$ cat src/rtl/branch_sequencer_if.sv
// Request/response bundle between the microcode control unit (master)
// and the branch sequencer (slave).
interface branch_sequencer_if #(
  parameter int unsigned ADDR_WIDTH = 8,
  parameter int unsigned DEPTH_W    = 3
);
  logic                  pc_inc;
  logic                  load_target;
  logic [2:0]            cond_sel;
  logic [ADDR_WIDTH-1:0] target;
  logic                  flag_zero;
  logic                  flag_carry;
  logic                  flag_negative;
  logic                  call_req;
  logic                  ret_req;
  logic [ADDR_WIDTH-1:0] counter_out;
  logic                  branch_taken;
  logic [DEPTH_W-1:0]    stack_depth;
  logic                  stack_overflow;
  logic                  stack_underflow;

  modport master (
    output pc_inc, load_target, cond_sel, target,
    output flag_zero, flag_carry, flag_negative, call_req, ret_req,
    input  counter_out, branch_taken, stack_depth, stack_overflow, stack_underflow
  );

  modport slave (
    input  pc_inc, load_target, cond_sel, target,
    input  flag_zero, flag_carry, flag_negative, call_req, ret_req,
    output counter_out, branch_taken, stack_depth, stack_overflow, stack_underflow
  );
endinterface

$ cat src/rtl/branch_sequencer.sv
// Program counter with single-cycle conditional jumps and a CALL/RET
// return-address stack with sticky overflow/underflow flags.
module branch_sequencer #(
  parameter int unsigned ADDR_WIDTH  = 8,
  parameter int unsigned STACK_DEPTH = 4,
  parameter int unsigned DEPTH_W     = $clog2(STACK_DEPTH + 1)
) (
  input  logic              clk,
  input  logic              reset,
  branch_sequencer_if.slave bus
);

  localparam int unsigned IDX_W = (STACK_DEPTH > 1) ? $clog2(STACK_DEPTH) : 1;

  typedef enum logic [2:0] {
    COND_ALWAYS = 3'b000,
    COND_Z      = 3'b001,
    COND_NZ     = 3'b010,
    COND_C      = 3'b011,
    COND_NC     = 3'b100,
    COND_N      = 3'b101,
    COND_NN     = 3'b110,
    COND_NEVER  = 3'b111
  } cond_e;

  logic [ADDR_WIDTH-1:0] pc_q, pc_d;
  logic [DEPTH_W-1:0]    depth_q, depth_d;
  logic                  taken_q, taken_d;
  logic                  ovf_q, ovf_d;
  logic                  unf_q, unf_d;
  logic                  push_en;
  logic                  cond_met;
  logic                  stack_full, stack_empty;
  logic [IDX_W-1:0]      wr_idx, top_idx;
  cond_e                 cond;

  logic [ADDR_WIDTH-1:0] stack_q [STACK_DEPTH];

  assign cond        = cond_e'(bus.cond_sel);
  assign stack_full  = (depth_q == DEPTH_W'(STACK_DEPTH));
  assign stack_empty = (depth_q == '0);
  assign wr_idx      = IDX_W'(depth_q);
  assign top_idx     = IDX_W'(depth_q - DEPTH_W'(1));

  always_comb begin
    cond_met = 1'b0;
    unique case (cond)
      COND_ALWAYS: cond_met = 1'b1;
      COND_Z:      cond_met = bus.flag_zero;
      COND_NZ:     cond_met = ~bus.flag_zero;
      COND_C:      cond_met = bus.flag_carry;
      COND_NC:     cond_met = ~bus.flag_carry;
      COND_N:      cond_met = bus.flag_negative;
      COND_NN:     cond_met = ~bus.flag_negative;
      COND_NEVER:  cond_met = 1'b0;
    endcase
  end

  // Strict priority ret > call > load > inc; a losing request has no side effects.
  always_comb begin
    pc_d    = pc_q;
    depth_d = depth_q;
    taken_d = 1'b0;
    ovf_d   = ovf_q;
    unf_d   = unf_q;
    push_en = 1'b0;
    if (bus.ret_req) begin
      if (stack_empty) begin
        unf_d = 1'b1;
      end else begin
        pc_d    = stack_q[top_idx];
        depth_d = depth_q - DEPTH_W'(1);
        taken_d = 1'b1;
      end
    end else if (bus.call_req) begin
      if (stack_full) begin
        ovf_d = 1'b1;
      end else begin
        push_en = 1'b1;
        pc_d    = bus.target;
        depth_d = depth_q + DEPTH_W'(1);
        taken_d = 1'b1;
      end
    end else if (bus.load_target) begin
      if (cond_met) begin
        pc_d    = bus.target;
        taken_d = 1'b1;
      end else if (bus.pc_inc) begin
        pc_d = pc_q + ADDR_WIDTH'(1);
      end
    end else if (bus.pc_inc) begin
      pc_d = pc_q + ADDR_WIDTH'(1);
    end
  end

  always_ff @(posedge clk) begin
    if (reset) begin
      pc_q    <= '0;
      depth_q <= '0;
      taken_q <= 1'b0;
      ovf_q   <= 1'b0;
      unf_q   <= 1'b0;
    end else begin
      pc_q    <= pc_d;
      depth_q <= depth_d;
      taken_q <= taken_d;
      ovf_q   <= ovf_d;
      unf_q   <= unf_d;
    end
  end

  // Stack storage is not reset; the occupancy count alone defines validity.
  always_ff @(posedge clk) begin
    if (push_en && !reset) begin
      stack_q[wr_idx] <= pc_q;
    end
  end

  assign bus.counter_out     = pc_q;
  assign bus.branch_taken    = taken_q;
  assign bus.stack_depth     = depth_q;
  assign bus.stack_overflow  = ovf_q;
  assign bus.stack_underflow = unf_q;

endmodule

$ cat src/flat_wrapper.sv
// flat-port wrapper written by rule: the top's interface ports become plain ports
module branch_sequencer_flat 
#(
  parameter int unsigned ADDR_WIDTH  = 8,
  parameter int unsigned STACK_DEPTH = 4,
  parameter int unsigned DEPTH_W     = $clog2(STACK_DEPTH + 1)
)
  (clk, reset, bus_pc_inc, bus_load_target, bus_cond_sel, bus_target, bus_flag_zero, bus_flag_carry, bus_flag_negative, bus_call_req, bus_ret_req, bus_counter_out, bus_branch_taken, bus_stack_depth, bus_stack_overflow, bus_stack_underflow);
  branch_sequencer_if #(.ADDR_WIDTH(ADDR_WIDTH), .DEPTH_W(DEPTH_W)) bus_i ();
  input  logic clk;
  input  logic reset;
  input wire logic [$bits(bus_i.pc_inc)-1:0] bus_pc_inc;
  input wire logic [$bits(bus_i.load_target)-1:0] bus_load_target;
  input wire logic [$bits(bus_i.cond_sel)-1:0] bus_cond_sel;
  input wire logic [$bits(bus_i.target)-1:0] bus_target;
  input wire logic [$bits(bus_i.flag_zero)-1:0] bus_flag_zero;
  input wire logic [$bits(bus_i.flag_carry)-1:0] bus_flag_carry;
  input wire logic [$bits(bus_i.flag_negative)-1:0] bus_flag_negative;
  input wire logic [$bits(bus_i.call_req)-1:0] bus_call_req;
  input wire logic [$bits(bus_i.ret_req)-1:0] bus_ret_req;
  output wire logic [$bits(bus_i.counter_out)-1:0] bus_counter_out;
  output wire logic [$bits(bus_i.branch_taken)-1:0] bus_branch_taken;
  output wire logic [$bits(bus_i.stack_depth)-1:0] bus_stack_depth;
  output wire logic [$bits(bus_i.stack_overflow)-1:0] bus_stack_overflow;
  output wire logic [$bits(bus_i.stack_underflow)-1:0] bus_stack_underflow;
  assign bus_i.pc_inc = bus_pc_inc;
  assign bus_i.load_target = bus_load_target;
  assign bus_i.cond_sel = bus_cond_sel;
  assign bus_i.target = bus_target;
  assign bus_i.flag_zero = bus_flag_zero;
  assign bus_i.flag_carry = bus_flag_carry;
  assign bus_i.flag_negative = bus_flag_negative;
  assign bus_i.call_req = bus_call_req;
  assign bus_i.ret_req = bus_ret_req;
  assign bus_counter_out = bus_i.counter_out;
  assign bus_branch_taken = bus_i.branch_taken;
  assign bus_stack_depth = bus_i.stack_depth;
  assign bus_stack_overflow = bus_i.stack_overflow;
  assign bus_stack_underflow = bus_i.stack_underflow;
  branch_sequencer #(.ADDR_WIDTH(ADDR_WIDTH), .STACK_DEPTH(STACK_DEPTH), .DEPTH_W(DEPTH_W)) u_core (.clk(clk), .reset(reset), .bus(bus_i));
endmodule
$ cat config.mk
export PLATFORM = asap7
export DESIGN_NAME = branch_sequencer_flat
export DESIGN_NICKNAME = d
export VERILOG_FILES = /design/src/rtl/branch_sequencer_if.sv /design/src/rtl/branch_sequencer.sv /design/src/flat_wrapper.sv
export SDC_FILE = /design/constraint.sdc
export NUM_CORES = 1
export LEC_CHECK = 0
export ABC_AREA = 1
export BUFFER_PORTS_ARGS = -buffer_cell BUFx3_ASAP7_75t_R
export CORE_MARGIN = 1
export CORE_UTILIZATION = 58
export CORNER = TC
export CTS_BUF_LIST = BUFx4_ASAP7_75t_R BUFx8_ASAP7_75t_R BUFx16f_ASAP7_75t_R
export DETAILED_ROUTE_END_ITERATION = 10
export GPL_TIMING_DRIVEN = 0
export MAX_ROUTING_LAYER = M5
export PLACE_DENSITY = 0.86
export SLEW_MARGIN = 20
export SYNTH_ARGS = -nofsm -noshare
export SYNTH_HDL_FRONTEND = slang
export SYNTH_SLANG_ARGS = --single-unit
$ cat constraint.sdc
# times in ps, capacitances in fF
create_clock -name clk -period 280 [get_ports clk]
set_input_delay 28 -clock clk [delete_from_list [all_inputs] [get_ports clk]]
set_output_delay 28 -clock clk [all_outputs]
set_load 2 [all_outputs]
# Yosys cells after proc, flatten, opt, wreduce, memory -nomap -nowiden
# Memories as Yosys holds them, arrays and structs flattened.
# Index checks and enable logic that the tools add are counted.
# word_totals
ff_bits	14
ramBits	32
input_bits	20
out_inout_bits	14
word_cells	55
mem_count	1
# memory_table
name	depth	word_bits	read_ports	rd_ports_with_merged_regs	write_ports	line	source
u_core.stack_q	4	8	1	0	1	branch_sequencer.sv:37	logic [ADDR_WIDTH-1:0] stack_q [STACK_DEPTH];
# op_classes
add_sub_neg	3
eq_ne	11
muxes	22
n_bitwise	4
reduce_logical	9
# ops
operator	n
$mux W8	7
$eq A3 B3 Y1 const B	5
$mux W3	4
$mux W1	10
$add A8 B1 Y8 const B	1
$pmux W1 S8	1
$eq A3 B2 Y1 const B	2
$logic_not A3 Y1	2
$reduce_and A3 Y1	2
$ne A2 B2 Y1 const B	2
$not A1 Y1	4
$reduce_and A2 Y1	2
$add A3 B1 Y3 const B	1
$eq A3 B1 Y1 const B	1
$ne A3 B3 Y1 const B	1
$sub A3 B1 Y3 const B	1
$reduce_bool A2 Y1	1
$logic_and A1 B1 Y1	1
$logic_not A1 Y1	1

# Logic depth before layout (Yosys ltp)
# Gate-level depths: netlist (run 1).
# depth
depth_word	7
depth_mapped	8
depth_no_buf	8

# Worst setup path before layout (run 1)
# No wires, ideal clock.
# synth_path
path_kind	reg2reg
from	reg u_core.depth_q[0] (netlist: u_core.bus.stack_depth[0])
to	reg u_core.depth_q[2] (netlist: u_core.bus.stack_depth[2])
setup_time_ps	20.1
t_arrival_ps	239.5
required_ps	259.9
setup_slack_ps	20.4
path_stages_with_launch	8
synth_period_minus_slack_ps	259.6
path_cell_list	DFFHQNx1 > NAND2x2 > OR3x1 > OA211x2 > BUFx6f > AND3x1 > INVx1 > AND3x2
# synth_between
elab_chain_cells	4
elab_cells_between_ends	11
# synth_rtl
element	line	source
start, declared	branch_sequencer.sv:27	logic [DEPTH_W-1:0] depth_q, depth_d;
start signal, assigned	branch_sequencer.sv:105	depth_q <= depth_d;
$add A3 B1 Y3	branch_sequencer.sv:81	depth_d = depth_q + DEPTH_W'(1);
$mux W3	branch_sequencer.sv:76	if (stack_full) begin
$mux W3	branch_sequencer.sv:75	end else if (bus.call_req) begin
$mux W3	branch_sequencer.sv:67	if (bus.ret_req) begin
# Several ways; a longest one is shown, not always the timed one. The select of a mux whose other input is x is not followed.
# A chain may end at the register's enable or synchronous reset.

# Worst setup path after layout (run 1)
# layout_path
from	reg u_core.depth_q[1] (netlist: u_core.bus.stack_depth[1])
to	reg u_core.pc_q[2] (netlist: u_core.bus.counter_out[2])
# layout_between
elab_chain_cells	4
elab_cells_between_ends	9
# layout_rtl
element	line	source
$sub A3 B1 Y3	branch_sequencer.sv:43	assign top_idx = IDX_W'(depth_q - DEPTH_W'(1));
$mem_v2 Z4 W8	--	
$mux W8	branch_sequencer.sv:68	if (stack_empty) begin
$mux W8	branch_sequencer.sv:67	
end signal, assigned	branch_sequencer.sv:104	pc_q <= pc_d;
end, declared	branch_sequencer.sv:26	logic [ADDR_WIDTH-1:0] pc_q, pc_d;
# Several ways; a longest one is shown, not always the timed one. The select of a mux whose other input is x is not followed.

==> metrics.csv, run 1 <==
metric;value;unit
syn_to_final_growth;16.5;%
hold_start;bus_ret_req;
cp.required;326;ps
syn_inst;293;
die_x;9.88;µm
cp_top_family;flip-flops;
routedWlPerCell;1.56;µm
postCtsSetupBuffers;0;
antenna_cells;0;
synth_fp_nets;313;
cts.path.max_buffers;2;
critPathKind;reg2reg;
syn-cell-area;36.0;µm²
r2r_end;u_core.bus.counter_out[2];
max_stage_delay;73;ps
layout_commonest_cell;INVx1;
end_kind;register;
grt_pass1_wl;1050;µm
p_leak;0.0335;µW
crit_start;u_core.bus.stack_depth[1];
place_ws;6.77;ps
rsz0062_at_grt;no;
slew_headroom;75.3;%
yosysSeqAreaShare;37.2;%
io_pins;34;
hpwlAfterDp;476;µm
synth-seq-cells;46;
yosys.cell_types.count;29;
die_h;9.88;µm
finalSetupViolations;0;
route.detailed.drc;0;
worst_pin_slew;78.9;ps
final_nets;361;
drt_wl_total;621;µm
drt_iter0_drc;31;
track_usage;10.7;%
clock.fmax;3720;MHz
highest_layer;M5;
cts.sinks;46;
cts_tree;built;
ir_worst_vdd;4.99;mV
antenna_left;0;
first_global_vias;2456;
path_max_fanout;10;
syn_area_per_cell;0.123;µm²
route.m3.wl;311;µm
placementRows;28;
mostFrequentLayoutCells;48 x INVx1, 45 x AO21x1, 45 x DFFHQNx1;
cap_violations;0;
grt_max_degree;15;
worst_clock_skew;3.56;ps
fin_ws;11.1;ps
port_buffers;33;
h-tree-depth;2;
gp_congestion;0.566;
reg2reg_slack;11;ps
finalSetupTns;0;ps
wl_m2;236;µm
slew_viol_final;0;
start_kind;register;
r2r-start;u_core.bus.stack_depth[1];
slowest_stage;DFFHQNx1;
hold_depth;3;
yosys_warnings;1;
holdPathEnd;u_core.bus.stack_underflow;
vias;2452;
cp.arrival;315;ps
clk_latency;57;ps
design.die.area;97.7;µm²
layout-drive-gt1-share;28.4;%
cts_made_buffers;5;
path_cells;NAND2x2, NOR2x2, NAND2x1, AO21x2, INVx2, BUFx6f, AO21x1, AOI21x1;
cts_root_buf;BUFx4;
path_buf_inv;2;
hold_path.class;in2reg;
core_area;59.2;µm²
grt.overflow.total;0;
path_clk_slew;26;ps
layout_min_cycle_time;269;ps
firstDrtPassIters;2;
status;complete, no violations;
powerDensity;20300;mW/mm²
report.final.hold_viol_count;0;
vias_per_cell;6.16;
dr_wl_m4;53;µm
fin_crit_sh;96.1;%
start_util;60.9;%
r2r_cells;8;
[worst max path at each step]
stage,endpoint,cells past startpoint
global placement,u_core.bus.counter_out[1],8
global route,u_core.bus.counter_out[2],8
detailed placement,u_core.bus.counter_out[2],8
floorplan,u_core.bus.stack_depth[2],7
finish,u_core.bus.counter_out[2],8
CTS,u_core.bus.counter_out[2],8
[repair_timing]
action,CTS,global route
setup endpoints to repair,0,1
hold endpoints to repair,8,0
hold buffers,8,0
resized for setup,0,1
[routing by layer]
metal	global-route usage, %	vias up
M7	-	-
M6	-	0
M5	2.37	0
M4	1.82	28
M3	17.7	106
M2	17.8	1272
M1	-	1046
[power by group]
| part | internal [µW] | leakage [µW] | switching, µW |
|---|---|---|---|
| clock | 47.4 | 0.000989 | 65.3 |
| combinational | 177 | 0.0219 | 158 |
| sequential | 342 | 0.0105 | 64.3 |
[cell families after synthesis]
group                     share of synthesized area, %
xor gates and xnor gates                          3.11
DFF                                               37.2
and+or+nand+nor                                   19.7
AOI/OAI and AO/OA                                 30.4
buffers and inverters                             9.63
[sequential cells by signal, summed over array words and instances (netlist names)]
register / flops
u_core.bus.branch_taken: 1
u_core.bus.counter_out: 8
u_core.bus.stack_depth: 3
u_core.bus.stack_overflow: 1
u_core.bus.stack_underflow: 1
u_core.stack_q: 32
[cell usage after synthesis]
master	number	area, µm²
NOR3x1	3	0.481
INVx2	7	0.408
AND2x2	2	0.175
AOI211x1	1	0.175
BUFx6f	2	0.292
AO22x1	14	1.84
OR3x1	1	0.0875
NAND2x2	1	0.146
AOI21x1	23	2.68
AO21x2	1	0.102
AO221x1	1	0.146
AO21x1	45	3.94
NAND2x1	9	0.787
INVx1	48	2.10
XOR2x2	6	0.962
NOR2x2	1	0.146
OA211x2	3	0.350
INVx4	1	0.0875
NOR2x1	41	3.59
OAI21x1	6	0.700
OA21x2	10	1.02
NAND3x1	4	0.642
AND3x1	4	0.350
AND3x2	1	0.102
XNOR2x2	1	0.160
BUFx3	5	0.437
DFFHQNx1	46	13.4
BUFx2	2	0.146
AND2x4	4	0.583
[metrics by stage]
step / hold slack [ps] / instances / utilization, % / area (µm²) / power [µW]
final: 4.11 / 398 / 70.9 / 42.0 / 854
after global routing: 3.53 / 398 / 70.9 / 42.0 / 884
after CTS: 3.64 / 398 / 70.9 / 42.0 / 855
after detailed placement: 53.1 / 382 / 68.5 / 40.6 / 749
after global placement: 52.4 / 382 / 68.5 / 40.6 / 743
after floorplan: 36.1 / 293 / - / 36.0 / 691
[worst min-delay path, delay by kind of cell]
kind / cells / cell delay (ps)
simple gates: 1 / 19
buf+inv: 1 / 19
compound gates: 1 / 10
[final cells by class]
class	instances	area [µm²]
Tap cell	56	1.63
Multi-Input combinational cell	182	19.2
Clock buffer	6	0.685
Fill cell	321	17.2
Timing Repair Buffer	41	3.47
Inverter	56	2.60
Buffer	9	0.875
Sequential cell	46	13.4
Clock inverter	2	0.146
Power figures use the tool's default switching activity.
==> inputs of run 2 (changes only) <==
--- a/config.mk
+++ b/config.mk
@@ -12,7 +12,6 @@
 export CORNER = TC
 export CTS_BUF_LIST = BUFx4_ASAP7_75t_R BUFx8_ASAP7_75t_R BUFx16f_ASAP7_75t_R
 export DETAILED_ROUTE_END_ITERATION = 10
-export GPL_TIMING_DRIVEN = 0
 export MAX_ROUTING_LAYER = M5
 export PLACE_DENSITY = 0.86
 export SLEW_MARGIN = 20
==> metrics.csv, run 2 (synthesized netlist as in run 1, its figures left out) <==
metric;value;unit
status;complete, no violations;
route.m3.wl;310;µm
wl_m2;241;µm
layout-drive-gt1-share;26.6;%
final_util;70.0;%
fin_crit_sh;90.7;%
clk_latency;58;ps
largest_reg_flops;32;
cp.required;326;ps
cts.path.max_buffers;2;
hold_depth;4;
io_pins;34;
worst_clock_skew;3.75;ps
cp.arrival;300;ps
dr_wl_m4;54;µm
placementRows;28;
worst_pin_slew;78.9;ps
gp_congestion;0.557;
hold_path.class;in2reg;
path_clk_slew;28;ps
grt_pass1_wl;1070;µm
clock.fmax;3940;MHz
cts.sinks;46;
postCtsSetupBuffers;0;
cts_made_buffers;5;
die_x;9.88;µm
layout_commonest_cell;INVx1;
cts_root_buf;BUFx4;
critPathKind;reg2reg;
start_kind;register;
slew_headroom;75.3;%
powerDensity;20900;mW/mm²
drt_wl_total;625;µm
final_nets;354;
multi_input_area;19.2;µm²
register_area;13.4;µm²
rsz0062_at_grt;no;
finalSetupViolations;0;
mostFrequentLayoutCells;48 x INVx1, 46 x DFFHQNx1, 45 x AO21x1;
fin_ws;26.1;ps
syn_to_final_growth;15.0;%
antenna_cells;0;
cap_violations;0;
design.die.area;97.7;µm²
place_ws;27.1;ps
end_kind;register;
port_buffers;33;
drt_iter0_drc;26;
fill_cells;314;
track_usage;10.8;%
ir_worst_vdd;5.13;mV
die_h;9.88;µm
hpwlAfterDp;456;µm
vias_per_cell;6.42;
layout_min_cycle_time;254;ps
cts-resized-gates;0;
firstDrtPassIters;3;
route.detailed.drc;0;
grt_max_degree;17;
r2r_cells;7;
antenna_left;0;
report.final.hold_viol_count;0;
first_global_vias;2368;
core_area;59.2;µm²
routedWlPerCell;1.60;µm
top_register;u_core.stack_q;
path_max_fanout;15;
slew_viol_final;0;
cts_tree;built;
grt.overflow.total;0;
h-tree-depth;2;
start_util;60.9;%
finalSetupTns;0;ps
p_leak;0.0324;µW
vias;2510;
postCtsHoldBufs;8;
==> run 2: final timing paths <==
| check | startpoint | to | slack, ps |
|---|---|---|---|
| worst max-delay path | u_core.bus.stack_depth[1] | u_core.bus.counter_out[1] | 26 |
| worst min-delay path | bus_target[5] | u_core.bus.counter_out[5] | 4 |
| worst max register to register | u_core.bus.stack_depth[1] | u_core.bus.counter_out[1] | 26 |
| worst min register to register | u_core.bus.stack_underflow | u_core.bus.stack_underflow | 55 |
==> run 2: power by group <==
| group | total, µW | internal [µW] | switching (µW) |
|---|---|---|---|
| Sequential | 405 | 342 | 63.1 |
| Clock | 128 | 59.8 | 67.7 |
| Combinational | 332 | 174 | 158 |
==> run 2: final cells by class <==
type / instances / area share [%]
well taps: 56 / 3.94
repair buffers: 43 / 8.80
flip-flops and latches: 46 / 32.4
multi-input cells: 182 / 46.2
clock inverters: 2 / 0.387
clock buffers: 6 / 2.01
inverters: 56 / 6.26
==> run 2: routing by layer <==
metal	vias up	GRT usage [%]	part of all wire, %
M1	1032	-	-
M5	0	2.33	3.0
M6	0	-	0
M4	25	1.86	8.6
M2	1331	18.8	39
M7	-	-	0
M3	122	17.0	50
==> run 2: critical path, stage by stage, from the launching register on <==
cell and delay [ps]:
DFFHQNx1 65, NAND2x2 30, NOR2x2 17, NAND2x1 19, AO21x2 31, INVx2 30
AO21x1 36, AOI21x1 13
==> run 2: stage by stage <==
step | power (µW) | std cells | hold WS [ps] | cell area (µm²)
final | 864 | 391 | 3.91 | 41.4
after global routing | 892 | 391 | 4.08 | 41.4
after CTS | 866 | 391 | 4.25 | 41.4
after detailed placement | 743 | 375 | 52.7 | 39.9
after global placement | 737 | 375 | 52.4 | 39.9
after floorplan | 691 | 293 | 36.1 | 36.0
==> inputs of run 3 (changes only) <==
--- a/config.mk
+++ b/config.mk
@@ -8,13 +8,13 @@
 export ABC_AREA = 1
 export BUFFER_PORTS_ARGS = -buffer_cell BUFx3_ASAP7_75t_R
 export CORE_MARGIN = 1
-export CORE_UTILIZATION = 58
+export CORE_UTILIZATION = 37
 export CORNER = TC
 export CTS_BUF_LIST = BUFx4_ASAP7_75t_R BUFx8_ASAP7_75t_R BUFx16f_ASAP7_75t_R
 export DETAILED_ROUTE_END_ITERATION = 10
 export MAX_ROUTING_LAYER = M5
-export PLACE_DENSITY = 0.86
-export SLEW_MARGIN = 20
+export PLACE_DENSITY = 0.62
+export SLEW_MARGIN = 10
 export SYNTH_ARGS = -nofsm -noshare
 export SYNTH_HDL_FRONTEND = slang
 export SYNTH_SLANG_ARGS = --single-unit
==> metrics.csv, run 3 (synthesized netlist as in run 1, its figures left out) <==
metric;value;unit
powerDensity;20600;mW/mm²
io_pins;34;
r2r-start;u_core.bus.stack_depth[1];
crit_start;u_core.bus.stack_depth[1];
route.detailed.drc;0;
grt_pass1_wl;1060;µm
critPathKind;reg2reg;
status;complete, no violations;
grt_max_degree;17;
report.final.hold_viol_count;0;
path_max_fanout;15;
finalSetupViolations;0;
cts.sinks;46;
antenna_left;0;
die_h;11.9;µm
hold_path.class;in2reg;
cp.required;325;ps
fin_crit_sh;90.5;%
top_register;u_core.stack_q;
cts_root_buf;BUFx4;
worst_pin_slew;78.7;ps
layout_min_cycle_time;254;ps
syn_to_final_growth;16.5;%
start_kind;register;
rsz0062_at_grt;no;
slew_viol_final;0;
cap_violations;0;
finalSetupTns;0;ps
track_usage;7.61;%
port_buffers;33;
cts_made_buffers;5;
grt.overflow.total;0;
gp_congestion;0.532;
reg2reg_slack;26;ps
hold_start;reset;
hpwlAfterDp;465;µm
finalInstanceArea;42.0;µm²
ir_worst_vdd;4.56;mV
cts_tree;built;
end_kind;register;
vias_per_cell;5.86;
vias;2389;
clock.fmax;3940;MHz
cts.path.max_buffers;2;
fill_cells;485;
drt_iter0_drc;83;
p_leak;0.0326;µW
firstDrtPassIters;3;
path_clk_slew;28;ps
placed_area;40.4;µm²
design.die.area;141;µm²
antenna_cells;0;
clk_latency;58;ps
cp.arrival;299;ps
worst_clock_skew;4.10;ps
die_x;11.9;µm
h-tree-depth;2;
slew_headroom;75.4;%
layout-drive-gt1-share;26.8;%
routedWlPerCell;1.53;µm
postCtsSetupBuffers;0;
largest_reg_flops;32;
drt_wl_total;626;µm
placementRows;36;
first_global_vias;2311;
core_area;95.5;µm²
start_util;37.7;%
mostFrequentLayoutCells;48 x INVx1, 46 x DFFHQNx1, 45 x AO21x1;
final_nets;355;
layout_commonest_cell;INVx1;
[run 3: per-stage QoR]
stage / hold slack, ps / setup slack [ps] / instances / utilization (%) / total power, µW
floorplan: 36.1 / 20.4 / 293 / - / 691
global placement: 52.6 / 31.0 / 392 / 42.3 / 742
detailed placement: 53.0 / 27.4 / 392 / 42.3 / 744
CTS: 4.50 / 26.4 / 408 / 44.0 / 870
global route: 4.13 / 12.8 / 408 / 44.0 / 900
finish: 4.28 / 26.5 / 408 / 44.0 / 866
[run 3: power by group]
| group | internal, µW | total, µW | switching (µW) | leakage, µW |
|---|---|---|---|---|
| Clock | 64.3 | 130 | 65.6 | 0.00130 |
| Combinational | 175 | 332 | 157 | 0.0208 |
| Sequential | 342 | 404 | 62.2 | 0.0105 |
[run 3: metal layers]
metal / wire length (µm) / track usage [%]
M6: 0 / -
M5: 33 / 2.20
M2: 271 / 13.7
M4: 25 / 1.05
M7: 0 / -
M3: 295 / 11.6
[run 3: what timing repair did]
action / 4_1_cts / 5_1_grt
resized for setup: 0 / 0
endpoints found under the hold margin: 9 / 0
hold buffers: 8 / 0
[run 3: area by class of cell]
type / count / area [µm²] / share of cell area, %
multi-input combinational: 182 / 19.2 / 45.6
sequential: 46 / 13.4 / 31.9
timing repair buffer: 44 / 3.73 / 8.89
inverter: 56 / 2.60 / 6.18
tap: 72 / 2.10 / 5.00
clock buffer: 7 / 0.933 / 2.22
clock inverter: 1 / 0.0729 / 0.174
[run 3: critical path, cell delays in order, from the launching register on]
cell and delay (ps):
DFFHQNx1 65, NAND2x2 29, NOR2x2 17, NAND2x1 19
AO21x2 31, INVx2 29, AO21x1 35, AOI21x1 13
[run 3: worst paths after layout]
check	to	cells after the start
worst min-delay path	u_core.bus.counter_out[7]	3
worst max register to register	u_core.bus.counter_out[3]	7
worst min register to register	u_core.bus.stack_underflow	1
worst max-delay path	u_core.bus.counter_out[3]	7
